[config.mk]
export PLATFORM = ihp-sg13g2
export DESIGN_NAME = pc_source_sequencer
export DESIGN_NICKNAME = d
export VERILOG_FILES = /design/src/rtl/pc_seq_pkg.sv /design/src/rtl/pc_source_sequencer_branch_resolve.sv /design/src/rtl/pc_source_sequencer.sv
export SDC_FILE = /design/constraint.sdc
export NUM_CORES = 1
export LEC_CHECK = 0
export ABC_CLOCK_PERIOD_IN_PS = 1300
export BUFFER_PORTS_ARGS = -buffer_cell sg13g2_buf_2
export CELL_PAD_IN_SITES_DETAIL_PLACEMENT = 0
export CELL_PAD_IN_SITES_GLOBAL_PLACEMENT = 1
export CORE_MARGIN = 30
export CORE_UTILIZATION = 40
export CTS_CLUSTER_SIZE = 5
export DETAILED_ROUTE_END_ITERATION = 6
export GPL_TIMING_DRIVEN = 0
export PLACE_DENSITY_LB_ADDON = 0.15
export SKIP_CTS_REPAIR_TIMING = 1
export SLEW_MARGIN = 20
export SYNTH_ARGS = -nofsm -noshare
export SYNTH_HDL_FRONTEND = slang
export SYNTH_SLANG_ARGS = --single-unit
export TNS_END_PERCENT = 50
[constraint.sdc]
create_clock -name clk -period 1.3 [get_ports clk]
set_input_delay 0.26 -clock clk [delete_from_list [all_inputs] [get_ports clk]]
set_output_delay 0.26 -clock clk [all_outputs]
set_load 0.01 [all_outputs]
[src/rtl/pc_seq_pkg.sv]
// pc_seq_pkg: shared types for the next-PC source sequencer.
// Optional branch statistics are built in with PCSEQ_BRANCH_STATS_EN.
package pc_seq_pkg;

  typedef enum logic [2:0] {
    IC_SEQ = 3'd0,
    IC_BEQ = 3'd1,
    IC_BNE = 3'd2,
    IC_BLE = 3'd3,
    IC_BGT = 3'd4,
    IC_J   = 3'd5,
    IC_JR  = 3'd6,
    IC_JAL = 3'd7
  } instr_class_e;

  localparam logic [2:0] PCS_SEQ    = 3'b000;
  localparam logic [2:0] PCS_BRANCH = 3'b001;
  localparam logic [2:0] PCS_JUMP   = 3'b010;
  localparam logic [2:0] PCS_REGA   = 3'b011;
  localparam logic [2:0] PCS_EXCVEC = 3'b100;

  typedef enum logic [2:0] {
    S_IDLE,
    S_DECIDE,
    S_WAIT_FLAGS,
    S_COMMIT,
    S_EXC_EPC,
    S_EXC_READ,
    S_EXC_LOAD
  } state_e;

  localparam logic [1:0] CAUSE_OVF  = 2'd0;
  localparam logic [1:0] CAUSE_OPC  = 2'd1;
  localparam logic [1:0] CAUSE_DIV0 = 2'd2;

  function automatic logic is_branch(input instr_class_e c);
    return c inside {IC_BEQ, IC_BNE, IC_BLE, IC_BGT};
  endfunction

endpackage

[src/rtl/pc_source_sequencer_branch_resolve.sv]
// branch_resolve: combinational taken decision for conditional branches.
// Non-branch classes always resolve as not taken.
module branch_resolve
  import pc_seq_pkg::*;
(
  input  instr_class_e cls,
  input  logic         zero,
  input  logic         gt,
  output logic         taken
);

  always_comb begin
    taken = 1'b0;
    unique case (cls)
      IC_BEQ:  taken = zero;
      IC_BNE:  taken = ~zero;
      IC_BLE:  taken = ~gt;
      IC_BGT:  taken = gt;
      default: taken = 1'b0;
    endcase
  end

endmodule

[src/rtl/pc_source_sequencer.sv]
// pc_source_sequencer: decides next-PC source per instruction and
// sequences exception vector loads. Stats: PCSEQ_BRANCH_STATS_EN.
module pc_source_sequencer
  import pc_seq_pkg::*;
#(
  parameter int         MEM_WAIT = 2,
  parameter logic [7:0] VEC_BASE = 8'd253
) (
  input  logic       clk,
  input  logic       reset,
  input  logic       start,
  input  logic [2:0] instr_class,
  input  logic       flags_valid,
  input  logic       zero,
  input  logic       gt,
  input  logic       exc_overflow,
  input  logic       exc_opcode,
  input  logic       exc_div0,
  output logic [2:0] pc_source,
  output logic       pc_write,
  output logic       epc_write,
  output logic [7:0] vec_addr,
  output logic       vec_read,
  output logic       done
`ifdef PCSEQ_BRANCH_STATS_EN
  ,
  output logic [15:0] branch_taken_cnt,
  output logic [15:0] branch_total_cnt
`endif
);

  localparam logic [2:0] WAIT_LAST = 3'(MEM_WAIT - 1);

  state_e       state_q, state_d;
  instr_class_e cls_q;
  logic [2:0]   pcs_q, pcs_d;
  logic [7:0]   vaddr_q, vaddr_d;
  logic [2:0]   wcnt_q, wcnt_d;
  logic [1:0]   cause;
  logic         exc_any;
  logic         taken;

  assign exc_any = exc_overflow | exc_opcode | exc_div0;

  always_comb begin
    cause = CAUSE_DIV0;
    if (exc_overflow)    cause = CAUSE_OVF;
    else if (exc_opcode) cause = CAUSE_OPC;
  end

  branch_resolve u_br (
    .cls   (cls_q),
    .zero  (zero),
    .gt    (gt),
    .taken (taken)
  );

  always_ff @(posedge clk or posedge reset) begin
    if (reset) begin
      state_q <= S_IDLE;
      cls_q   <= IC_SEQ;
      pcs_q   <= PCS_SEQ;
      vaddr_q <= '0;
      wcnt_q  <= '0;
    end else begin
      state_q <= state_d;
      pcs_q   <= pcs_d;
      vaddr_q <= vaddr_d;
      wcnt_q  <= wcnt_d;
      if (state_q == S_IDLE && start)
        cls_q <= instr_class_e'(instr_class);
    end
  end

  always_comb begin
    state_d   = state_q;
    pcs_d     = pcs_q;
    vaddr_d   = vaddr_q;
    wcnt_d    = wcnt_q;
    pc_write  = 1'b0;
    epc_write = 1'b0;
    vec_read  = 1'b0;
    done      = 1'b0;
    unique case (state_q)
      S_IDLE: begin
        if (start) state_d = S_DECIDE;
      end
      S_DECIDE: begin
        if (exc_any) begin
          state_d = S_EXC_EPC;
          vaddr_d = VEC_BASE + {6'd0, cause};
        end else begin
          unique case (cls_q)
            IC_J, IC_JAL: begin
              pcs_d   = PCS_JUMP;
              state_d = S_COMMIT;
            end
            IC_JR: begin
              pcs_d   = PCS_REGA;
              state_d = S_COMMIT;
            end
            IC_BEQ, IC_BNE, IC_BLE, IC_BGT:
              state_d = S_WAIT_FLAGS;
            default: begin
              pcs_d   = PCS_SEQ;
              state_d = S_COMMIT;
            end
          endcase
        end
      end
      S_WAIT_FLAGS: begin
        if (exc_any) begin
          state_d = S_EXC_EPC;
          vaddr_d = VEC_BASE + {6'd0, cause};
        end else if (flags_valid) begin
          pcs_d   = taken ? PCS_BRANCH : PCS_SEQ;
          state_d = S_COMMIT;
        end
      end
      S_COMMIT: begin
        // a late exception still wins: the PC load is withheld
        if (exc_any) begin
          state_d = S_EXC_EPC;
          vaddr_d = VEC_BASE + {6'd0, cause};
        end else begin
          pc_write = 1'b1;
          done     = 1'b1;
          state_d  = S_IDLE;
        end
      end
      S_EXC_EPC: begin
        epc_write = 1'b1;
        wcnt_d    = '0;
        state_d   = S_EXC_READ;
      end
      S_EXC_READ: begin
        vec_read = 1'b1;
        if (wcnt_q == WAIT_LAST) begin
          pcs_d   = PCS_EXCVEC;
          state_d = S_EXC_LOAD;
        end else begin
          wcnt_d = wcnt_q + 3'd1;
        end
      end
      S_EXC_LOAD: begin
        pc_write = 1'b1;
        done     = 1'b1;
        state_d  = S_IDLE;
      end
      default: state_d = S_IDLE;
    endcase
  end

  assign pc_source = pcs_q;
  assign vec_addr  = vaddr_q;

`ifdef PCSEQ_BRANCH_STATS_EN
  logic br_commit;

  assign br_commit = (state_q == S_COMMIT) && !exc_any && is_branch(cls_q);

  always_ff @(posedge clk or posedge reset) begin
    if (reset) begin
      branch_taken_cnt <= '0;
      branch_total_cnt <= '0;
    end else if (br_commit) begin
      if (branch_total_cnt != 16'hFFFF)
        branch_total_cnt <= branch_total_cnt + 16'd1;
      if (pcs_q == PCS_BRANCH && branch_taken_cnt != 16'hFFFF)
        branch_taken_cnt <= branch_taken_cnt + 16'd1;
    end
  end
`endif

endmodule

Word-level counts from Yosys, hierarchy flattened
Cells that the tools add are included.
{"block": "totals", "reg_bits": 20, "inputBits": 12, "word_cells": 68}
{"block": "op_classes", "add_sub_neg": 2, "eq_ne": 22, "n_mux": 24, "bitwise": 4, "n_reduce_logical": 11}
{"operator": "$mux W3", "n": 11}
{"operator": "$eq A3 B3 Y1 const B", "n": 7}
{"operator": "$pmux W3 S3", "n": 2}
{"operator": "$pmux W3 S6", "n": 1}
{"operator": "$ne A2 B2 Y1 const B", "n": 7}
{"operator": "$eq A3 B2 Y1 const B", "n": 4}
{"operator": "$eq A3 B1 Y1 const B", "n": 3}
{"operator": "$pmux W3 S2", "n": 1}
{"operator": "$reduce_and A6 Y1", "n": 1}
{"operator": "$mux W1", "n": 5}
{"operator": "$add A3 B3 Y4 const A", "n": 1}
{"operator": "$mux W2", "n": 2}
{"operator": "$pmux W1 S4", "n": 1}
{"operator": "$reduce_and A2 Y1", "n": 2}
{"operator": "$reduce_or A4 Y1", "n": 1}
{"operator": "$add A3 B1 Y3 const B", "n": 1}
{"operator": "$logic_not A3 Y1", "n": 1}
{"operator": "$ne A3 B3 Y1 const B", "n": 1}
{"operator": "$reduce_and A3 Y1", "n": 1}
{"operator": "$reduce_bool A3 Y1", "n": 1}
{"operator": "$reduce_or A3 Y1", "n": 1}
{"operator": "$not A1 Y1", "n": 2}
{"operator": "$or A1 B1 Y1", "n": 2}
{"operator": "$pmux W1 S2", "n": 1}
{"operator": "other kinds (3)", "n": 3}

Depth between registers and ports, before layout
Gate-level depths: netlist (run 1).
{"block": "logic_depth", "depth_word": 6, "depth_mapped": 6, "ltp_nobuf": 5}

Hierarchy
Synthesis (run 1) repeated with hierarchy kept, for this count alone.
{"block": "hier_totals", "cells_unflattened": 90, "hier_area_um2": 1531.4}
{"module": "pc_source_sequencer", "instances": 1, "cells_each": 84, "area_each_um2": 1462.4, "seq_area_each_um2": 734.8}
{"module": "branch_resolve", "instances": 1, "cells_each": 6, "area_each_um2": 68.9, "seq_area_each_um2": 0.0}

Worst setup path after synthesis (run 1)
OpenSTA, ideal clock, no wires.
{"block": "synth_timing", "kind": "input -> output", "from": "in exc_overflow", "to": "out pc_write", "t_arrival_ns": 0.867, "required_ns": 1.040, "setup_slack_ns": 0.173, "path_stages": 5, "path_cell_list": "nor3_2 -> nor2b_1 -> a21oi_1 -> nor2_1 -> buf_1"}
{"block": "synth_between", "elab_chain_cells": 4}
{"element": "start: declaration", "line": "pc_source_sequencer.sv:16", "rtl": "input logic exc_overflow,"}
{"element": "$or A1 B1 Y1 (2 in a row)", "line": "pc_source_sequencer.sv:43", "rtl": "assign exc_any = exc_overflow | exc_opcode | exc_div0;"}
{"element": "$mux W1"}
{"element": "$pmux W1 S2"}
{"element": "end: declaration", "line": "pc_source_sequencer.sv:20", "rtl": "output logic pc_write,"}
Every way passes these cells.

Final worst setup path (run 1)
{"block": "layout_timing", "from": "in exc_opcode", "to": "out pc_write"}
{"block": "layout_between", "elab_chain_cells": 4}
{"element": "start: declaration", "line": "pc_source_sequencer.sv:17", "rtl": "input logic exc_opcode,"}
{"element": "$or A1 B1 Y1 (2 in a row)", "line": "pc_source_sequencer.sv:43"}
{"element": "$mux W1", "line": "pc_source_sequencer.sv:122", "rtl": "if (exc_any) begin"}
{"element": "$pmux W1 S2", "line": "pc_source_sequencer.sv:84", "rtl": "unique case (state_q)"}
Every way passes these cells.

==> results.toml, run 1 <==
[cells_and_area]
areaGrowthSynthToFinish_pct = 24.9
multiInputGateArea_um2 = 704
final-seq-area_um2 = 735
nNetsFinal = 153
drive_gt1_share_pct = 32.1
final_cells = 140
antenna_cells = 0
fin_util_pct = 51.9
postLayoutCellArea_um2 = 1950
fillers = 234

[global_routing]
grt.total_usage_pct = 3.17
grt_overflow = 0
grt_antenna_before_repair = 0
grt_pass1_wl_mm = 4.84
grt_start_max_net_pins = 9
grt_pass1_vias = 770

[setup_path]
startpoint_type = "primary input"
rr_endpoint = "pc_source[2]$_DFFE_PP0P_"
crit_type = "in2out"
r2r_start = "state_q[0]$_DFFE_PP0P_"
cp.arrival_ns = 0.96
reg2reg_slack_ns = 0.09
critPathMaxFanout = 5
ff2ff_path_depth = 9
critPathCaptureType = "primary output"
crit_start = "exc_opcode"
worstPathRequired_ns = 1.04
crit_path_end = "pc_write"

[power_and_ir_drop]
vdd_drop_max_uv = 6860
power.leakage_nw = 120
powerDensity_nw_per_um2 = 985
total_power_mw = 1.91

[worst_hold_path]
min_path_type = "in2reg"

[clock_tree]
htree_levels = 2
cts-buffers-inserted = 5
cts.clk_slew.worst_paths_ns = 0.04
cts_max_path_buffers = 2
cts_tree = "built"
root_buffer = "buf_2"
insertion_delay_ns = 0.19
clock_sinks = 15

[synth]
synth_flop_cell = "dfrbpq_1"
syn_nets = 109
synth_top_area_share_pct = 47.2
synth.most_common_cell = "dfrbpq_1"
yosysWarningCount = 1
ys_top_cells_by_count = "dfrbpq_1 (15), o21ai_1 (12), nor2_1 (8)"
yosysTopAreaCell = "dfrbpq_1"
syn_area_per_cell_um2 = 16.0
syn_area_um2 = 1560
synthCells = 97
seq_area_frac_synth_pct = 47.2
synth_seq_cells = 15
ys_top_cells_by_area = "dfrbpq_1 (47%), o21ai_1 (7.0%), mux2_1 (5.8%)"
ys_types = 25

[routing]
firstDrtPassIters = 4
wl_per_cell_um = 23.3
ant_nets = 0
avgViaCountPerCell = 5.41
drt_iter0_markers = 34
wl_mm = 3.27
vias = 757
remaining_drc_errors = 0

[timing]
min_period_ns = 1.22
finalSetupViolCount = 0
max_freq_ghz = 0.817
maxSlewViolCount = 0
fin_skew_ns = 0.00763
tns_ns = 0
drv_fanout = 0
relSlewSlack_pct = 88.7
whs_ns = 0.244
hold_viol = 0
fin_ws_ns = 0.0755
finalCritPeriodShare_pct = 94.2
tightest_slew_ns = 0.284

[place]
hpwl_mm = 2.66
placed_cells = 127
port_buffers = 26
place_area_um2 = 1820
dp_slack_ns = -0.0132
gp_congestion = 0.517

[floorplan]
row_count = 16
initial_core_util_pct = 41.6
coreArea_um2 = 3740
die_h_um = 122
die_w_um = 122
die_area_um2 = 15000
io_pins = 27
taps = 0

[flow_run]
cap_violations = 0

[status]
outcome = "complete, no violations"
==> registers in the layout, indices dropped and copies added, names as in the netlist <==
name and count:
vec_addr 3, cls_q 3, pc_source 3, state_q 3
wcnt_q 3
==> layer usage <==
| metal | global-route usage [%] | routed length, um | share of wire [%] | up-vias |
|---|---|---|---|---|
| Metal4 | 0 | 39 | 1.2 | 0 |
| Metal3 | 5.91 | 1700 | 52 | 9 |
| Metal5 | 0 | 0 | 0 | - |
| Metal1 | - | - | - | 423 |
| Metal2 | 6.83 | 1530 | 47 | 325 |
==> cell usage in the layout, fill, tap and decap left out <==
master	n
nand3_1	6
dfrbpq_1	15
a21oi_1	4
nor3_1	1
o21ai_1	12
buf_8	2
buf_1	14
nand2_2	2
nand4_1	1
nor2b_1	4
nor2_1	8
nor2b_2	3
a21o_1	3
nand3b_1	1
buf_2	33
xor2_1	1
nand2_1	5
a22oi_1	1
nor2_2	2
inv_1	8
and3_1	1
nor3_2	1
mux2_1	5
a221oi_1	2
nand2b_1	3
buf_4	1
mux2_2	1
==> logic make-up after synthesis <==
logic type	after synthesis	synth area share, %
AOI/OAI and AO/OA	22	14.3
xor gates and xnor gates	1	0.932
buffers and inverters	15	8.28
DFF	15	47.2
muxes	6	7.11
and+or+nand+nor	38	22.1
==> critical path, cell delays in order <==
cell and delay, ns:
buf_2 0.06, nor3_2 0.16, nor2b_2 0.16, a21oi_1 0.07, nor2_1 0.08, buf_1 0.08
buf_2 0.08
==> power breakdown <==
part / internal, mW / switching, mW
registers: 0.866 / 0.0935
clock network: 0.0783 / 0.109
logic: 0.410 / 0.359
==> worst min path at each step <==
stage / slack, ns / endpoint / from / depth (start not counted)
floorplan: 0.29 / vec_addr[0]$_DFFE_PP0P_ / vec_addr[0]$_DFFE_PP0P_ / 2
global placement: 0.27 / vec_addr[1]$_DFFE_PP0P_ / vec_addr[1]$_DFFE_PP0P_ / 2
detailed placement: 0.28 / vec_addr[1]$_DFFE_PP0P_ / vec_addr[1]$_DFFE_PP0P_ / 2
CTS: 0.24 / vec_addr[1]$_DFFE_PP0P_ / exc_overflow / 2
global route: 0.23 / vec_addr[1]$_DFFE_PP0P_ / exc_overflow / 2
finish: 0.24 / vec_addr[1]$_DFFE_PP0P_ / exc_overflow / 2
==> layout make-up <==
type / instances / share of cell area (%)
clock inverters: 1 / 0.280
inverters: 7 / 1.96
plain buffers: 8 / 4.66
clock buffers: 5 / 2.33
flip-flops and latches: 15 / 37.8
multi-input cells: 67 / 36.2
repair buffers: 37 / 16.8
No activity file was read; power rests on OpenSTA's default activity.
==> inputs of run 2 (changes only) <==
--- a/config.mk
+++ b/config.mk
@@ -15,6 +15,7 @@
 export DETAILED_ROUTE_END_ITERATION = 6
 export GPL_TIMING_DRIVEN = 0
 export PLACE_DENSITY_LB_ADDON = 0.15
+export SETUP_SLACK_MARGIN = 0.2
 export SKIP_CTS_REPAIR_TIMING = 1
 export SLEW_MARGIN = 20
 export SYNTH_ARGS = -nofsm -noshare
==> run 2 against run 1 <==
Against the previous run:
- global-route usage down 0.077 points
- critical path type unchanged
- largest cell class unchanged
- setup slack better by 0.022 ns
- sequential share of layout area shrank 3.2 points
- non-clock buffer count up 7
==> results.toml, run 2 (synthesized netlist as in run 1, its figures left out) <==
[status]
outcome = "complete, no violations"

[global_routing]
grt_start_max_net_pins = 9
grt_antenna_before_repair = 0
grt.total_usage_pct = 3.09
grt_overflow = 0
grt_pass1_wl_mm = 4.77
grt_pass1_vias = 764

[clock_tree]
cts_tree = "built"
htree_levels = 2
cts_max_path_buffers = 2
cts.clk_slew.worst_paths_ns = 0.05
root_buffer = "buf_2"
clock_sinks = 15
cts-buffers-inserted = 5
insertion_delay_ns = 0.18

[setup_path]
startpoint_type = "primary input"
r2r_start = "state_q[0]$_DFFE_PP0P_"
cp.arrival_ns = 0.94
crit_type = "in2out"
critPathMaxFanout = 4
cpMaxStageDelayCell = "nor2b_2"
ff2ff_path_depth = 7
critPathCaptureType = "primary output"
worstPathRequired_ns = 1.04
critPathMaxStageDelay_ns = 0.18
cp_cell_sequence = "buf_16 -> nor3_2 -> nor2b_2 -> a21oi_2 -> nor2_2 -> buf_1 -> buf_2"
rr_endpoint = "pc_source[1]$_DFFE_PP0P_"
reg2reg_slack_ns = 0.21

[floorplan]
initial_core_util_pct = 41.6
die_h_um = 122
die_w_um = 122
taps = 0
die_area_um2 = 15000
coreArea_um2 = 3740
row_count = 16
io_pins = 27

[power_and_ir_drop]
switchingPower_mw = 0.604
p_sw_share_pct = 28.9
powerDensity_nw_per_um2 = 977
p_seq_share_pct = 46.5
clkPwrFrac_pct = 8.7
total_power_mw = 2.09
power_frac_comb_pct = 44.8
power.leakage_nw = 113
intPower_mw = 1.49
vdd_drop_max_uv = 4540

[timing]
finalSetupViolCount = 0
rsz0062_at_grt = "true"
maxSlewViolCount = 0
finalCritPeriodShare_pct = 92.5
fin_ws_ns = 0.0977
relSlewSlack_pct = 87.4
min_period_ns = 1.20
hold_viol = 0
fin_skew_ns = 0.00425
drv_fanout = 0
tightest_slew_ns = 0.317
max_freq_ghz = 0.832

[flow_run]
cap_violations = 0

[cells_and_area]
fin_util_pct = 57.2
drive_gt1_share_pct = 35.4
postLayoutCellArea_um2 = 2140
layout_commonest_cell = "buf_2"
areaGrowthSynthToFinish_pct = 37.5
fillers = 214
layout_common_cells = "buf_2 (30), buf_1 (20), o21ai_1 (12), dfrbpq_1 (12), inv_1 (8)"
antenna_cells = 0
nNetsFinal = 160

[routing]
ant_nets = 0
avgViaCountPerCell = 5.56
wl_mm = 3.52
drt_iter0_markers = 64
wl_per_cell_um = 23.9
remaining_drc_errors = 0
vias = 818
firstDrtPassIters = 4

[worst_hold_path]
hold_end = "vec_addr[1]$_DFFE_PP0P_"
min_from = "exc_overflow"
min_path_type = "in2reg"
hold_depth = 2

[place]
place_area_um2 = 1830
port_buffers = 26
hpwl_mm = 2.60
gp_congestion = 0.545
dp_slack_ns = -0.00125
==> run 2: critical path, delay by kind of cell <==
kind	cells	cell delay, ns
compound gates	1	0.07
simple gates	3	0.41
buf+inv	3	0.21
==> run 2: per-stage QoR <==
stage | hold slack [ns] | instances | setup TNS [ns]
final | 0.245 | 147 | 0
after global placement | 0.273 | 123 | 0
after floorplan | 0.288 | 97 | 0
after CTS | 0.237 | 133 | -0.0792
after global routing | 0.229 | 147 | 0
after detailed placement | 0.278 | 127 | -0.00125
==> run 2: power groups by stage <==
stage | combinational (mW) | sequential, mW | clock (mW)
detailed placement | 0.718 | 0.972 | 0
global route | 1.01 | 0.990 | 0.207
global placement | 0.699 | 0.966 | 0
CTS | 0.721 | 0.963 | 0.190
floorplan | 0.502 | 0.966 | 0
finish | 0.937 | 0.972 | 0.183
==> run 2: layout make-up <==
type / instances / area [um^2] / share of cell area [%]
clock buffer: 5 / 45.4 / 2.12
buffer: 8 / 90.7 / 4.24
multi-input combinational: 67 / 719 / 33.6
inverter: 7 / 38.1 / 1.78
clock inverter: 1 / 5.44 / 0.254
sequential: 15 / 740 / 34.6
timing repair buffer: 44 / 503 / 23.5
==> run 2: layer usage <==
layer | GRT usage, % | wire [um]
Metal5 | 0 | 0
Metal4 | 0 | 108
Metal3 | 5.62 | 1670
Metal2 | 6.86 | 1740
==> run 2: worst max-delay path by stage <==
| stage | startpoint | to | depth (start not counted) |
|---|---|---|---|
| 3_3_place_gp | exc_div0 | pc_write | 7 |
| 4_1_cts | state_q[2]$_DFFE_PP0P_ | vec_read | 5 |
| 3_5_place_dp | state_q[2]$_DFFE_PP0P_ | pc_source[0]$_DFFE_PP0P_ | 7 |
| 2_1_floorplan | exc_div0 | pc_write | 5 |
| 6_report | exc_opcode | pc_write | 7 |
| 5_1_grt | exc_opcode | pc_write | 7 |
